===== config.mk =====
export PLATFORM = asap7
export DESIGN_NAME = muldiv_hilo
export DESIGN_NICKNAME = d
export VERILOG_FILES = /design/src/rtl/muldiv_hilo.sv
export SDC_FILE = /design/constraint.sdc
export NUM_CORES = 1
export LEC_CHECK = 0
export BUFFER_PORTS_ARGS = -buffer_cell BUFx2_ASAP7_75t_R
export CORE_MARGIN = 1.5
export CORE_UTILIZATION = 49
export CORNER = BC
export DETAILED_ROUTE_END_ITERATION = 10
export PLACE_DENSITY = 0.73
export SYNTH_ARGS = -nofsm -noshare
export SYNTH_HDL_FRONTEND = slang
export SYNTH_SLANG_ARGS = --single-unit
export TNS_END_PERCENT = 10

===== constraint.sdc =====
# times in ps, capacitances in fF
create_clock -name i_clk -period 420 [get_ports i_clk]
set_input_delay 0 -clock i_clk [delete_from_list [all_inputs] [get_ports i_clk]]
set_output_delay 0 -clock i_clk [all_outputs]
set_load 0.5 [all_outputs]

===== src/rtl/muldiv_hilo.sv =====
// muldiv_hilo: execute-stage multiply/divide unit owning the architectural HI/LO.
//   MULT/MULTU/DIV/DIVU run iteratively: 32 iterations, then a sign-fix cycle.
//   MTHI/MTLO write HI/LO in a single cycle.
//   Optional macro MULDIV_FAST_MULT_EN: MULT/MULTU use a single-cycle array product.
// Ports:
//   i_clk, i_nrst       clock, asynchronous active-low reset
//   i_con_start         op valid this cycle
//   i_con_op            000 MULT, 001 MULTU, 010 DIV, 011 DIVU, 100 MTHI, 101 MTLO, 11x no-op
//   i_data_a, i_data_b  rs / rt operands
//   i_con_flush         cancel any in-flight op
//   o_data_hi/lo        architectural HI/LO
//   o_busy              iterative op in flight
//   o_divzero           one-cycle pulse on an accepted divide by zero
module muldiv_hilo #(
  parameter int unsigned WIDTH = 32
) (
  input  logic             i_clk,
  input  logic             i_nrst,
  input  logic             i_con_start,
  input  logic [2:0]       i_con_op,
  input  logic [WIDTH-1:0] i_data_a,
  input  logic [WIDTH-1:0] i_data_b,
  input  logic             i_con_flush,
  output logic [WIDTH-1:0] o_data_hi,
  output logic [WIDTH-1:0] o_data_lo,
  output logic             o_busy,
  output logic             o_divzero
);

  localparam logic [1:0] S_IDLE = 2'd0;
  localparam logic [1:0] S_MUL  = 2'd1;
  localparam logic [1:0] S_DIV  = 2'd2;
  localparam logic [1:0] S_FIX  = 2'd3;
  localparam int unsigned CW    = $clog2(WIDTH);

  logic [1:0]         r_state;
  logic [CW-1:0]      r_count;
  logic [2*WIDTH-1:0] r_acc;
  logic [WIDTH-1:0]   r_opnd;
  logic               r_neg_q;
  logic               r_neg_r;
  logic               r_is_div;
  logic [WIDTH-1:0]   r_hi;
  logic [WIDTH-1:0]   r_lo;
  logic               r_divzero;

  logic               w_op_signed;
  logic               w_sa;
  logic               w_sb;
  logic [WIDTH-1:0]   w_abs_a;
  logic [WIDTH-1:0]   w_abs_b;
  logic [WIDTH:0]     w_mul_sum;
  logic [2*WIDTH-1:0] w_mul_next;
  logic [WIDTH:0]     w_div_shift;
  logic [WIDTH+1:0]   w_div_diff;
  logic [2*WIDTH-1:0] w_div_next;
  logic [2*WIDTH-1:0] w_fix_prod;
  logic [WIDTH-1:0]   w_fix_hi;
  logic [WIDTH-1:0]   w_fix_lo;

  assign o_data_hi = r_hi;
  assign o_data_lo = r_lo;
  assign o_busy    = (r_state != S_IDLE);
  assign o_divzero = r_divzero;

  // MULT (000) and DIV (010) are the signed ops
  assign w_op_signed = ~i_con_op[2] & ~i_con_op[0];
  assign w_sa        = w_op_signed & i_data_a[WIDTH-1];
  assign w_sb        = w_op_signed & i_data_b[WIDTH-1];
  assign w_abs_a     = w_sa ? ('0 - i_data_a) : i_data_a;
  assign w_abs_b     = w_sb ? ('0 - i_data_b) : i_data_b;

  // Multiply: acc = {partial product, remaining multiplier bits}; add on LSB, shift right
  assign w_mul_sum  = {1'b0, r_acc[2*WIDTH-1:WIDTH]} + (r_acc[0] ? {1'b0, r_opnd} : '0);
  assign w_mul_next = {w_mul_sum, r_acc[WIDTH-1:1]};

  // Divide: acc = {partial remainder, dividend/quotient}; quotient bits enter at the LSB
  assign w_div_shift = {r_acc[2*WIDTH-1:WIDTH], r_acc[WIDTH-1]};
  assign w_div_diff  = {1'b0, w_div_shift} - {2'b00, r_opnd};
  assign w_div_next  = w_div_diff[WIDTH+1] ? {r_acc[2*WIDTH-2:0], 1'b0}
                                           : {w_div_diff[WIDTH-1:0], r_acc[WIDTH-2:0], 1'b1};

  always_comb begin
    w_fix_prod = r_neg_q ? ('0 - r_acc) : r_acc;
    w_fix_hi   = w_fix_prod[2*WIDTH-1:WIDTH];
    w_fix_lo   = w_fix_prod[WIDTH-1:0];
    if (r_is_div) begin
      w_fix_lo = r_neg_q ? ('0 - r_acc[WIDTH-1:0]) : r_acc[WIDTH-1:0];
      w_fix_hi = r_neg_r ? ('0 - r_acc[2*WIDTH-1:WIDTH]) : r_acc[2*WIDTH-1:WIDTH];
    end
  end

`ifdef MULDIV_FAST_MULT_EN
  logic [2*WIDTH-1:0] w_fast_mag;
  logic [2*WIDTH-1:0] w_fast_prod;
  assign w_fast_mag  = {{WIDTH{1'b0}}, w_abs_a} * {{WIDTH{1'b0}}, w_abs_b};
  assign w_fast_prod = (w_sa ^ w_sb) ? ('0 - w_fast_mag) : w_fast_mag;
`endif

  always_ff @(posedge i_clk or negedge i_nrst) begin
    if (!i_nrst) begin
      r_state   <= S_IDLE;
      r_count   <= '0;
      r_acc     <= '0;
      r_opnd    <= '0;
      r_neg_q   <= 1'b0;
      r_neg_r   <= 1'b0;
      r_is_div  <= 1'b0;
      r_hi      <= '0;
      r_lo      <= '0;
      r_divzero <= 1'b0;
    end else begin
      r_divzero <= 1'b0;
      if (i_con_flush) begin
        // Flush beats a same-cycle accept and discards any pending result, including in FIX
        r_state <= S_IDLE;
        r_count <= '0;
      end else begin
        case (r_state)
          S_IDLE: begin
            if (i_con_start) begin
              case (i_con_op)
                3'b000, 3'b001: begin
`ifdef MULDIV_FAST_MULT_EN
                  r_hi <= w_fast_prod[2*WIDTH-1:WIDTH];
                  r_lo <= w_fast_prod[WIDTH-1:0];
`else
                  r_state  <= S_MUL;
                  r_count  <= '0;
                  r_acc    <= {{WIDTH{1'b0}}, w_abs_b};
                  r_opnd   <= w_abs_a;
                  r_neg_q  <= w_sa ^ w_sb;
                  r_neg_r  <= 1'b0;
                  r_is_div <= 1'b0;
`endif
                end
                3'b010, 3'b011: begin
                  if (i_data_b == '0) begin
                    r_hi      <= i_data_a;
                    r_lo      <= '1;
                    r_divzero <= 1'b1;
                  end else begin
                    r_state  <= S_DIV;
                    r_count  <= '0;
                    r_acc    <= {{WIDTH{1'b0}}, w_abs_a};
                    r_opnd   <= w_abs_b;
                    r_neg_q  <= w_sa ^ w_sb;
                    r_neg_r  <= w_sa;
                    r_is_div <= 1'b1;
                  end
                end
                3'b100:  r_hi <= i_data_a;
                3'b101:  r_lo <= i_data_a;
                default: ;
              endcase
            end
          end
          S_MUL, S_DIV: begin
            r_acc   <= (r_state == S_MUL) ? w_mul_next : w_div_next;
            r_count <= r_count + CW'(1);
            if (r_count == CW'(WIDTH - 1)) r_state <= S_FIX;
          end
          default: begin
            r_hi    <= w_fix_hi;
            r_lo    <= w_fix_lo;
            r_state <= S_IDLE;
          end
        endcase
      end
    end
  end

endmodule


Word-level counts from Yosys, hierarchy flattened
Index checks and enable logic that the tools add are counted.
{ "op_classes": {"add_sub_neg": 8, "n_eq_ne": 19, "muxes": 46, "bitwise_logic": 8, "n_reduce_logical": 16} }
{ "op_table": {"columns": ["cell", "n"], "rows": [
  ["32-bit 2-to-1 mux", 12],
  ["64-bit 2-to-1 mux", 5],
  ["32-bit case mux with 2 select lines", 5],
  ["64-bit case mux with 2 select lines", 2],
  ["1-bit by 32-bit subtractor with 32-bit output, first input constant", 4],
  ["1-bit by 64-bit subtractor with 64-bit output, first input constant", 1],
  ["33-bit by 32-bit subtractor with 34-bit output", 1],
  ["32-bit by 32-bit adder with 33-bit output", 1],
  ["32-bit zero test", 1],
  ["5-bit case mux with 2 select lines", 2],
  ["5-bit AND reduction", 4],
  ["5-bit 2-to-1 mux", 3],
  ["3-bit != test, second input constant", 4],
  ["3-bit by 1-bit != test with 1-bit output, second input constant", 3],
  ["1-bit 2-to-1 mux", 8],
  ["2-bit 2-to-1 mux", 4],
  ["2-bit case mux with 2 select lines", 2],
  ["4-bit AND reduction", 2],
  ["3-bit by 2-bit equality test with 1-bit output, second input constant", 2],
  ["3-bit equality test, second input constant", 2],
  ["1-bit case mux with 2 select lines", 3],
  ["2-bit nonzero test", 3],
  ["2-bit OR reduction", 3],
  ["5-bit by 1-bit adder with 5-bit output, second input constant", 1],
  ["13 further kinds", 19]
]} }
{ "word_totals": {"regBits": 171, "inputBits": 71, "out_inout_bits": 66, "elab_cells": 107} }

Logic depth before layout (Yosys ltp)
Gate-level depths: netlist of the first run.
{ "depth": {"depth_word": 8, "depth_mapped": 17} }

Worst setup path after synthesis of the first run
No wires, ideal clock.
{ "synth_timing": {"path_type": "register to register", "start": "register r_acc[0]", "end": "register r_acc[61]", "setup_time_ps": 14.7, "arrival_time_ps": 454.2, "slack_ps": -48.9, "path_stages_with_launch": 18, "n_path_buf": 5, "path_cell_list": "DFFASRHQNx1 -> BUFx2 -> BUFx2 -> BUFx2 -> BUFx2 -> BUFx2 -> OR2x2 -> FAx1 -> AO32x1 -> OR4x1 -> AO32x1 -> OA21x2 -> AO21x1 -> AO21x1 -> AO221x1 -> XOR2x2 -> AO21x1 -> OA31x2"} }
{ "synth_between": {"elab_chain_len": 4} }
{ "synth_rtl": {"columns": ["item", "line_no", "text"], "rows": [
  ["start: declaration", "38", "logic [2*WIDTH-1:0] r_acc;"],
  ["start signal: assignment", "130", "r_acc <= {{WIDTH{1'b0}}, w_abs_b};"],
  ["start signal: assignment", "145", "r_acc <= {{WIDTH{1'b0}}, w_abs_a};"],
  ["start signal: assignment", "159", "r_acc <= (r_state == S_MUL) ? w_mul_next : w_div_next;"],
  ["32-bit 2-to-1 mux", "74", "assign w_mul_sum = {1'b0, r_acc[2*WIDTH-1:WIDTH]} + (r_acc[0] ? {1'b0, r_opnd} : '0);"],
  ["32-bit by 32-bit adder with 33-bit output", "74", null],
  ["64-bit 2-to-1 mux", "159", null],
  ["64-bit case mux with 2 select lines", "119", "case (r_state)"]
]} }
Every way passes these cells.
A chain may end at the register's enable or synchronous reset.

Worst setup path after layout of the first run
{ "layout_timing": {"start": "register r_acc[0]", "end": "register r_hi[30], in the netlist o_data_hi[30]"} }
{ "layout_between": {"elab_chain_len": 4} }
{ "layout_rtl": {"columns": ["item", "line_no", "text"], "rows": [
  ["1-bit by 64-bit subtractor with 64-bit output", "84", "w_fix_prod = r_neg_q ? ('0 - r_acc) : r_acc;"],
  ["64-bit 2-to-1 mux", "84", null],
  ["32-bit 2-to-1 mux", "87", "if (r_is_div) begin"],
  ["32-bit case mux with 2 select lines", "119", null],
  ["end signal: assignment", "139", "r_hi <= i_data_a;"],
  ["end signal: assignment", "152", "3'b100: r_hi <= i_data_a;"],
  ["end signal: assignment", "164", "r_hi <= w_fix_hi;"],
  ["end: declaration", "43", "logic [WIDTH-1:0] r_hi;"]
]} }
Every way passes these cells.

==> reports/qor.yml, run 1 <==
drtPass1Iterations: 6
final_area_sq_um: 303.7
grt_use_total_pct: 13.27
worstMarginPinSlew_ps: 212.1
ys_seq_elements: 171
postSynthCellCount: 2146
insertion_delay_ps: 63
cts_root_buf: "BUFx8"
synthToLayoutAreaGrowth_pct: 13.27
fmax_mhz: 2562
cp.depth: 12
synth_cell_types: 48
htree_num_levels: 4
clkTransAtPathRegs_ps: 12
postPlaceCellArea_sq_um: 282.0
dieArea_sq_um: 696.4
status: "finished with violations"
fill_cells: 2738
start_util_pct: 49.49
power_mw: 7.271
grt_pass1_wl_um: 11680
fp-row-count: 86
finalHoldViolCount: 1
grt-ovfl-total: 0
nNetsFinal: 2610
first_global_vias: 20273
synth_warnings: 1
insertedDiodeCount: 0
gp_congestion: 0.6362
clock_path_buffers: 2
maxSlewViolCount: 0
wl_per_cell_um: 2.918
crit_path_end_kind: "flip-flop"
numCtsBuffers: 17
grt_max_degree: 69
ys.flop_type: "DFFASRHQNx1"
async_flop_share_pct: 100.0
arrival_ps: 445
die_w_um: 26.39
layout_common_cells: "330 x BUFx2, 243 x AO21x1, 204 x XNOR2x2"
multi_input_area_sq_um: 182.3
crit_path_cell_trace: "BUFx3 > AND5x1 > AND4x1 > AND3x1 > AND4x1 > AO21x1 > OA211x2 > OR2x2 > AO21x1 > XNOR2x2 > OR3x1 > OA211x2"
cts_tree: "done"
cts.sinks: 171
yosysSeqAreaShare_pct: 24.18
die_y_um: 26.39
rr_worst_depth: 12
cp.buffers_inverters: 1
num_io_pins: 137
netlist_area_sq_um: 268.1
critPathRequiredTime_ps: 475
setup-violations-final: 0
register_area_sq_um: 64.82
layout_min_cycle_time_ps: 390.4
rsz0062_at_grt: "false"
timing.final.crit_share_pct: 92.94
core-area_sq_um: 541.7
via_per_inst: 8.685
powerDensity_nw_per_um2: 23940
tns_ps: 0
dr.first_iter.drc_count: 728
syn_avg_cell_area_sq_um: 0.1249
final_common_cell: "BUFx2"
drv_cap: 0
drc: 0
fin_skew_ps: 5.288
slew_headroom_pct: 33.72
crit_family: "simple AND/OR/NAND/NOR gates"
whs_ps: -0.9786
cp-start-kind: "flip-flop"
drive_gt1_share_pct: 47.41
cp_slowest_stage_delay_ps: 62
hold_class: "in2async"
antenna_left: 0
p_leak_nw: 188.2
crit_path_top_delay_cell: "DFFASRHQNx1"
portBuffers: 136
dpl.hpwl_um: 5940
violations: "negative hold slack"
worstSetupPathType: "reg2reg"
vias: 23641
path_max_fanout: 7
wl_um: 7944
ir_drop_mv: 7.404
-- report_power, final --
group	switching, mW	internal [mW]
registers	0.488	1.03
clock network	0.296	0.436
logic	2.26	2.75
total	3.05	4.22
-- layout make-up --
class                           instances  area share, %
Sequential cell                       171          21.35
Timing Repair Buffer                  387          9.723
Tie cell                              171          2.463
Clock inverter                         10         0.4465
Tap cell                              172          1.652
Inverter                              158          2.285
Clock buffer                           22          2.041
Multi-Input combinational cell       1631          60.04
-- tightest hold or removal path, cell delays in order --
cell,delay [ps]
BUFx2,10
BUFx2,11
BUFx2,12
BUFx3,11
BUFx2,19
BUFx6f,22
-- path summary, 6_finish.rpt --
path | from | to | slack, ps
max | r_acc[0]$_DFFE_PN0P_ | o_data_hi[30]$_DFFE_PN0P_ | 30
min | i_nrst | o_data_lo[20]$_DFFE_PN0P_ | -1
max reg2reg | r_acc[0]$_DFFE_PN0P_ | o_data_hi[30]$_DFFE_PN0P_ | 30
min reg2reg | o_data_hi[27]$_DFFE_PN0P_ | o_data_hi[27]$_DFFE_PN0P_ | 40
max in group asynchronous | i_nrst | r_neg_r$_DFFE_PN0P_ | 359
min in group i_clk | i_data_b[15] | r_opnd[15]$_DFFE_PN0P_ | 3
-- timing repair --
| item | in CTS | in global routing |
|---|---|---|
| setup buffers | 0 | 0 |
| gates resized for setup | 0 | 0 |
| hold buffers | 194 | 0 |
| hold endpoints to repair | 184 | 0 |
| setup endpoints to repair | 0 | 0 |
-- cells in the mapped netlist (6+ instances only) --
library cell,number,area share (%)
AO21x1,243,7.9
XNOR2x2,204,12
BUFx2,171,4.7
DFFASRHQNx1,171,24
INVx1,156,2.5
AND2x2,148,4.8
OA211x2,133,5.8
OA21x2,104,4.0
NAND2x1,84,2.7
AND3x1,83,2.7
AOI21x1,77,3.4
OR3x1,72,2.3
NOR2x1,71,2.3
OR2x2,61,2.0
OAI21x1,58,2.5
AND4x1,42,1.6
MAJx2,42,2.1
XOR2x2,32,1.9
OA22x2,29,1.6
AO221x1,20,1.1
AO32x1,18,0.78
AOI22x1,14,0.76
OR4x1,13,0.49
AND5x1,12,0.52
OA222x2,11,0.72
AOI211x1,10,0.65
BUFx3,8,0.26
AO211x2,6,0.52
AO222x2,6,0.39
OR5x1,6,0.26
-- per-stage QoR --
step | std cells | hold slack (ps) | utilization, % | setup slack (ps)
floorplan | 2316 | -16.90 | - | 2.253
global placement | 2496 | 21.72 | 52.05 | 35.56
detailed placement | 2496 | 22.42 | 52.05 | 26.61
CTS | 2722 | 0.02742 | 56.06 | 33.74
global route | 2722 | 0.08978 | 56.06 | 22.16
finish | 2722 | -0.9786 | 56.06 | 29.64
-- cell families (layout without fill, tap and decap cells) --
family | after synthesis | after routing | synth area share (%)
AOI/OAI and AO/OA | 748 | 748 | 31.27
buffers and inverters | 343 | 577 | 7.794
other | 1 | 171 | 0.01632
xor gates and xnor gates | 236 | 236 | 14.12
adders and majority gates | 44 | 44 | 2.208
and+or+nand+nor | 603 | 603 | 20.41
DFF | 171 | 171 | 24.18
-- metal layers --
layer  wire [um]  global-route usage [%]
M6             2                       0
M5           218                   2.595
M3          3817                   26.72
M2          2618                   30.55
M7             0                       0
M4          1287                   4.706
-- sequential cells by signal (all words and copies together), names as in the netlist --
signal and flops:
r_neg_q 1, r_acc 64, o_data_lo 32, r_is_div 1
r_opnd 32, r_state 2, r_count 5, o_divzero 1
o_data_hi 32, r_neg_r 1
Power figures use the tool's default switching activity.
==> inputs of run 2 (changes only) <==
--- a/config.mk
+++ b/config.mk
@@ -5,6 +5,7 @@
 export SDC_FILE = /design/constraint.sdc
 export NUM_CORES = 1
 export LEC_CHECK = 0
+export ABC_AREA = 1
 export BUFFER_PORTS_ARGS = -buffer_cell BUFx2_ASAP7_75t_R
 export CORE_MARGIN = 1.5
 export CORE_UTILIZATION = 49
==> run 2 against run 1 <==
  * Design area up 20%
  * Sequential power about the same
  * The run now ends clean
  * Critical path type unchanged
  * Total power up 33%
  * Clock skew up 17 ps
  * Clock-buffer cell count down 3
  * Critical path depth unchanged
==> reports/qor.yml, run 2 <==
status: "completed"
core-area_sq_um: 651.0  # +20%
register_area_sq_um: 64.82  # unchanged
synth-xor-area-share_pct: 9.021  # -5.1 points
synth_compound_area_share_pct: 31.49  # +0.22 points
synth_warnings: 1  # unchanged
dieArea_sq_um: 823.5  # +18%
postSynthCellCount: 2897  # +35%
portBuffers: 136  # unchanged
cts.sinks: 171  # unchanged
cts_tree: "done"
netlist.area_leader.share_pct: 20.03  # -4.1 points
largest_reg_flops: 64  # unchanged
critPathRequiredTime_ps: 463  # -12 ps
timing.final.crit_share_pct: 86.99  # -6.0 points
drv_cap: 0  # unchanged
rsz0062_at_grt: "false"
numCtsBuffers: 17  # unchanged
die_w_um: 28.70  # +8.7%
final_common_cell: "NAND2x1"
grt_pass1_wl_um: 14210  # +22%
synth_cell_types: 40  # -17%
synth_common_cells: "378 x NAND2x1, 370 x INVx1, 361 x NOR2x1"
layout_min_cycle_time_ps: 365.4  # -25.01 ps
post_cts_resized: 0  # unchanged
insertedDiodeCount: 0  # unchanged
insertion_delay_ps: 77  # +14 ps
vias: 27871  # +18%
ir_drop_mv: 9.447  # +28%
wl_per_cell_um: 2.715  # -7.0%
grt_use_total_pct: 13.86  # +0.60 points
clock_path_buffers: 2  # unchanged
synth_comb_area_leader: "compound AO/OA/AOI/OAI gates"
nNetsFinal: 3399  # +30%
yosys.area_share.adder_pct: 0.2073  # -2.0 points
dpl.hpwl_um: 7800  # +31%
netlist_area_sq_um: 323.6  # +21%
tns_ps: 0  # unchanged
antenna_left: 0  # unchanged
clkTransAtPathRegs_ps: 14  # +2 ps
setup-violations-final: 0  # unchanged
slew_headroom_pct: 46.98  # +13 points
crit_path_end_kind: "flip-flop"
maxSlewViolCount: 0  # unchanged
ys_seq_elements: 171  # unchanged
placed_cells: 3333  # +34%
dr.first_iter.drc_count: 510  # -30%
yosysTopAreaCell: "DFFASRHQNx1"
powerDensity_nw_per_um2: 26520  # +11%
ys.flop_type: "DFFASRHQNx1"
start_util_pct: 49.70  # +0.21 points
cp-start-kind: "flip-flop"
arrival_ps: 408  # -37 ps
fill_cells: 3412  # +25%
worstSetupPathType: "reg2reg"
p_leak_nw: 206.2  # +9.5%
synth-simple-area-share_pct: 30.52  # +10 points
htree_num_levels: 4  # unchanged
num_io_pins: 137  # unchanged
die_y_um: 28.70  # +8.7%
grt-ovfl-total: 0  # unchanged
synth.most_common_cell: "NAND2x1"
hold_class: "in2reg"
worstMarginPinSlew_ps: 169.7  # -42.42 ps
async_flop_share_pct: 100.0  # unchanged
synth_area_leaders: "DFFASRHQNx1 20%, AOI21x1 11%, NAND2x1 10%"
drive_gt1_share_pct: 25.82  # -22 points
fmax_mhz: 2737  # +6.8%
wl_um: 9706  # +22%
top_register: "r_acc"
finalHoldViolCount: 0  # -1
syn_avg_cell_area_sq_um: 0.1117  # -11%
synthToLayoutAreaGrowth_pct: 12.68
grt_max_degree: 74  # +7.2%
gp_congestion: 0.6559  # +3.1%
fin_cells: 3575  # +31%
via_per_inst: 7.796  # -10%
cts_root_buf: "BUFx8"
fin_skew_ps: 22.42  # +17.13 ps
yosysSeqAreaShare_pct: 20.03  # -4.1 points
layout_common_cells: "378 x NAND2x1, 370 x INVx1, 360 x NOR2x1"
drc: 0  # unchanged
first_global_vias: 24384  # +20%
drtPass1Iterations: 4  # -2
multi_input_area_sq_um: 230.6  # +26%
path_max_fanout: 24  # +17
fp-row-count: 94  # +9.3%
==> run 2: cell types whose count changed in the layout (fill, tap and decap cells not counted), moves of 28 or more <==
cell     before  now
AND4x1       42   13
AOI21x1      77  303
INVx1       156  370
MAJx2        42    2
NAND2x1      84  378
NOR2x1       71  360
OA211x2     133    5
OA21x2      104   74
OA22x2       29    1
OAI21x1      58  265
OR2x2        61   17
OR3x1        72    7
XNOR2x2     204   29
XOR2x2       32  153
==> run 2: through the flow <==
stage               setup WS (ps)  util (%)  hold slack [ps]  cell area [sq um]  total power [mW]
finish                      54.64     56.01           0.8135              364.6             9.669
global route                51.48     56.01           0.2191              364.6             9.941
CTS                         81.50     55.85           0.1388              363.6             9.549
detailed placement          83.56     52.28            12.27              340.3             8.680
global placement            86.35     52.28            11.28              340.3             8.605
floorplan                   139.8         -           -16.90              331.0             7.763
==> run 2: power breakdown <==
group          switching (mW)  internal, mW  leakage [nW]
clock network           0.331         0.433          7.21
registers               0.476          1.05          19.8
logic                    4.35          3.03           179
total                    5.16          4.51           206
==> run 2: worst paths after layout <==
check                                                  to                 startpoint  cells after the start  slack [ps]
min in group asynchronous           r_acc[53]$_DFFE_PN0P_                     i_nrst                      7           9
worst max-delay path                r_acc[62]$_DFFE_PN0P_      r_acc[39]$_DFFE_PN0P_                     12          55
max in group asynchronous        o_data_lo[3]$_DFFE_PN0P_                     i_nrst                      8         332
worst min register to register  o_data_lo[12]$_DFFE_PN0P_  o_data_lo[12]$_DFFE_PN0P_                      1          39
worst min-delay path             o_data_hi[7]$_DFFE_PN0P_                i_data_a[7]                      7         0.8
worst max register to register      r_acc[62]$_DFFE_PN0P_      r_acc[39]$_DFFE_PN0P_                     12          55
==> run 2: worst max-delay path, stage by stage, from the launching register on <==
cell and delay, ps:
DFFASRHQNx1 72, INVx1 42, NAND2x1 26, AOI21x1 16, AOI21x1 17, OAI21x1 18
AOI21x1 17, OAI21x1 13, BUFx6f 22, BUFx3 33, NAND3x1 23, AOI21x1 10
AOI21x1 11
==> run 2: metal layers <==
layer | GRT usage [%] | routed length (um) | up-vias
M7 | 0 | 0 | -
M1 | - | - | 10060
M3 | 27.11 | 4554 | 2512
M2 | 31.67 | 3122 | 15045
M6 | 0 | 5 | 2
M4 | 5.526 | 1650 | 244
M5 | 3.528 | 373 | 8
==> run 2: timing repair <==
item	4_1_cts	5_1_grt
hold endpoints to repair	240	15
hold buffers	196	14
setup buffers	0	0
==> run 2: cell families (layout without fill, tap and decap cells) <==
family	count (synthesis)	after routing
AOI/OAI and AO/OA	929	929
other	1	171
buffers and inverters	527	799
DFF	171	171
adders and majority gates	4	4
and+or+nand+nor	1083	1083
xor gates and xnor gates	182	182
==> run 2: cell type report <==
class	count	area share [%]
tie cells	171	2.051
repair buffers	385	7.954
inverters	382	4.631
clock inverters	13	0.8798
clock buffers	19	1.584
flip-flops and latches	171	17.78
well taps	236	1.887
multi-input cells	2198	63.23
==> inputs of run 3 (changes only) <==
--- a/config.mk
+++ b/config.mk
@@ -7,11 +7,10 @@
 export LEC_CHECK = 0
 export ABC_AREA = 1
 export BUFFER_PORTS_ARGS = -buffer_cell BUFx2_ASAP7_75t_R
-export CORE_MARGIN = 1.5
-export CORE_UTILIZATION = 49
+export CORE_UTILIZATION = 30
 export CORNER = BC
 export DETAILED_ROUTE_END_ITERATION = 10
-export PLACE_DENSITY = 0.73
+export PLACE_DENSITY = 0.51
 export SYNTH_ARGS = -nofsm -noshare
 export SYNTH_HDL_FRONTEND = slang
 export SYNTH_SLANG_ARGS = --single-unit
==> run 3 against run 2 <==
  * Sequential power about the same
  * Utilization decreased by 22 points
  * Worst hold slack improved by 2.6 ps
  * Critical path depth unchanged
  * Sequential cell count unchanged
  * Sequential share of layout area about the same
  * Global-route usage decreased by 3.2 points
  * Die area increased by 47%
  * Final cell count increased by 1.2%
  * Fmax decreased by 2.2%
  * Critical endpoint is now r_acc[32]$_DFFE_PN0P_
==> reports/qor.yml, run 3 (synthesized netlist as in run 2, its figures left out) <==
p_clk_share_pct: 7.5  # -0.4 points
start_util_pct: 30.21  # -19 points
insertion_delay_ps: 67  # -11 ps
p_int_mw: 4.483  # -0.58%
postCtsSetupBuffers: 0  # unchanged
grt_pass1_wl_um: 15440  # +8.7%
final_common_cell: "NAND2x1"
fp-row-count: 121  # +29%
fmax_mhz: 2678  # -2.2%
fin_skew_ps: 8.964  # -13.46 ps
switching_share_pct: 53.86  # +0.50 points
dr.first_iter.drc_count: 511  # +0.20%
rsz0062_at_grt: "false"
cp_slowest_stage_delay_ps: 74  # +3 ps
cts_root_buf: "BUFx8"
drtPass1Iterations: 4  # unchanged
clkTransAtPathRegs_ps: 13  # about the same
grt_max_degree: 64  # -14%
clock_path_buffers: 2  # unchanged
htree_num_levels: 4  # unchanged
worstSetupPathType: "reg2reg"
powerDensity_nw_per_um2: 26710  # +0.71%
hp-start: "i_data_a[20]"
post_cts_resized: 0  # unchanged
timing.final.crit_share_pct: 88.91  # +1.9 points
cts_hold_buf: 186  # -5.1%
vias: 27423  # -1.6%
crit_path_end_kind: "flip-flop"
cp-start-kind: "flip-flop"
drc: 0  # unchanged
ir_drop_mv: 8.621  # -8.7%
startpoint: "r_acc[39]$_DFFE_PN0P_"
wl_um: 10960  # +13%
reg2reg_from: "r_acc[39]$_DFFE_PN0P_"
nNetsFinal: 3375  # -0.71%
critPathRequiredTime_ps: 470  # +7 ps
path_max_fanout: 49  # +100%
grt_use_total_pct: 10.64  # -3.2 points
drv_cap: 0  # unchanged
worstMarginPinSlew_ps: 233.7  # +63.99 ps
via_per_inst: 7.582  # -2.7%
cp.buffers_inverters: 2  # -1
crit_path_top_delay_cell: "DFFASRHQNx1"
insertedDiodeCount: 0  # unchanged
dieArea_sq_um: 1214  # +47%
layout_min_cycle_time_ps: 373.4  # +8.049 ps
fin_cells: 3617  # +1.2%
crit_family: "compound AO/OA/AOI/OAI gates"
gp_congestion: 0.6191  # -5.6%
hold_class: "in2reg"
synthToLayoutAreaGrowth_pct: 12.44
crit_path_cell_trace: "INVx1 > NAND2x1 > AOI21x1 > AOI21x1 > OAI21x1 > AOI21x1 > OAI21x1 > BUFx6f > NAND2x1 > XOR2x2 > NOR2x1 > OAI21x1"
placed_cells: 3400  # +2.0%
portBuffers: 136  # unchanged
tns_ps: 0  # unchanged
antenna_left: 0  # unchanged
cts_tree: "done"
cts.sinks: 171  # unchanged
drive_gt1_share_pct: 25.26  # -0.56 points
maxSlewViolCount: 0  # unchanged
core-area_sq_um: 1071  # +64%
num_io_pins: 137  # unchanged
arrival_ps: 423  # +15 ps
setup-violations-final: 0  # unchanged
power_frac_comb_pct: 76.7  # +0.3 points
wl_per_cell_um: 3.030  # +12%
die_w_um: 34.84  # +21%
largest_reg_flops: 64  # unchanged
status: "completed"
grt-ovfl-total: 0  # unchanged
finalHoldViolCount: 0  # unchanged
seq_power_share_pct: 15.8  # about the same
first_global_vias: 23220  # -4.8%
die_y_um: 34.84  # +21%
numCtsBuffers: 17  # unchanged
slew_headroom_pct: 26.98  # -20 points
p_leak_nw: 204.4  # -0.84%
dpl.hpwl_um: 8833  # +13%
layout_common_cells: "378 x NAND2x1, 370 x INVx1, 360 x NOR2x1"
top_register: "r_acc"
switchingPower_mw: 5.233  # +1.4%
==> run 3: changes by cell type in the layout (fill, tap and decap cells not counted), sizes merged <==
cell / previous run / this run
BUF: 404 / 379
CKINVDC: 8 / 6
INV: 387 / 389
==> run 3: cell type report <==
| type | instances | area (sq um) |
|---|---|---|
| clock buffer | 18 | 5.380 |
| inverter | 382 | 16.88 |
| sequential | 171 | 64.82 |
| multi-input combinational | 2198 | 230.6 |
| tap | 303 | 8.835 |
| tie | 171 | 7.480 |
| fill | 5736 | 707.0 |
| clock inverter | 13 | 2.712 |
| timing repair buffer | 361 | 27.15 |
==> run 3: worst reg2reg max path, delay by kind of cell, from the launching register on <==
kind,cells,stage delay [ps]
XOR/XNOR,1,28
AO/OA/AOI/OAI,6,97
flip-flops,1,74
AND/OR/NAND/NOR,3,81
buffers and inverters,2,78
==> run 3: per-stage QoR <==
stage | worst slack (ps) | hold WS [ps] | power, mW | utilization [%] | instance area [sq um]
floorplan | 139.8 | -16.90 | 7.763 | - | 331.0
detailed placement | 70.48 | 20.23 | 8.824 | 31.95 | 342.2
CTS | 65.18 | 0.3680 | 9.661 | 33.97 | 363.8
global route | 42.10 | 1.432 | 10.04 | 33.97 | 363.8
global placement | 69.96 | 20.74 | 8.825 | 31.95 | 342.2
finish | 46.59 | 3.458 | 9.717 | 33.97 | 363.8
==> run 3: final timing paths <==
check / end / slack (ps) / depth (start not counted)
min in group asynchronous: r_acc[18]$_DFFE_PN0P_ / 10 / 6
setup / recovery: r_acc[32]$_DFFE_PN0P_ / 47 / 12
hold reg to reg: o_data_lo[12]$_DFFE_PN0P_ / 38 / 1
hold / removal: o_data_hi[20]$_DFFE_PN0P_ / 3 / 6
setup reg to reg: r_acc[32]$_DFFE_PN0P_ / 47 / 12
max in group asynchronous: r_acc[59]$_DFFE_PN0P_ / 358 / 6
==> run 3: layer usage <==
metal / up-vias / global-route usage [%] / wire length (um)
M1: 10011 / - / -
M2: 15789 / 25.96 / 4487
M3: 1495 / 21.67 / 5385
M4: 126 / 2.618 / 933
M5: 2 / 1.334 / 150
M6: 0 / 0 / 3
M7: - / 0 / 0
==> run 3: power by group through the flow <==
stage,clock (mW),combinational [mW],sequential (mW)
after floorplan,0,6.48,1.29
after global placement,0,7.28,1.54
after detailed placement,0,7.28,1.54
after CTS,0.733,7.40,1.53
after global routing,0.757,7.73,1.55
final,0.726,7.45,1.54
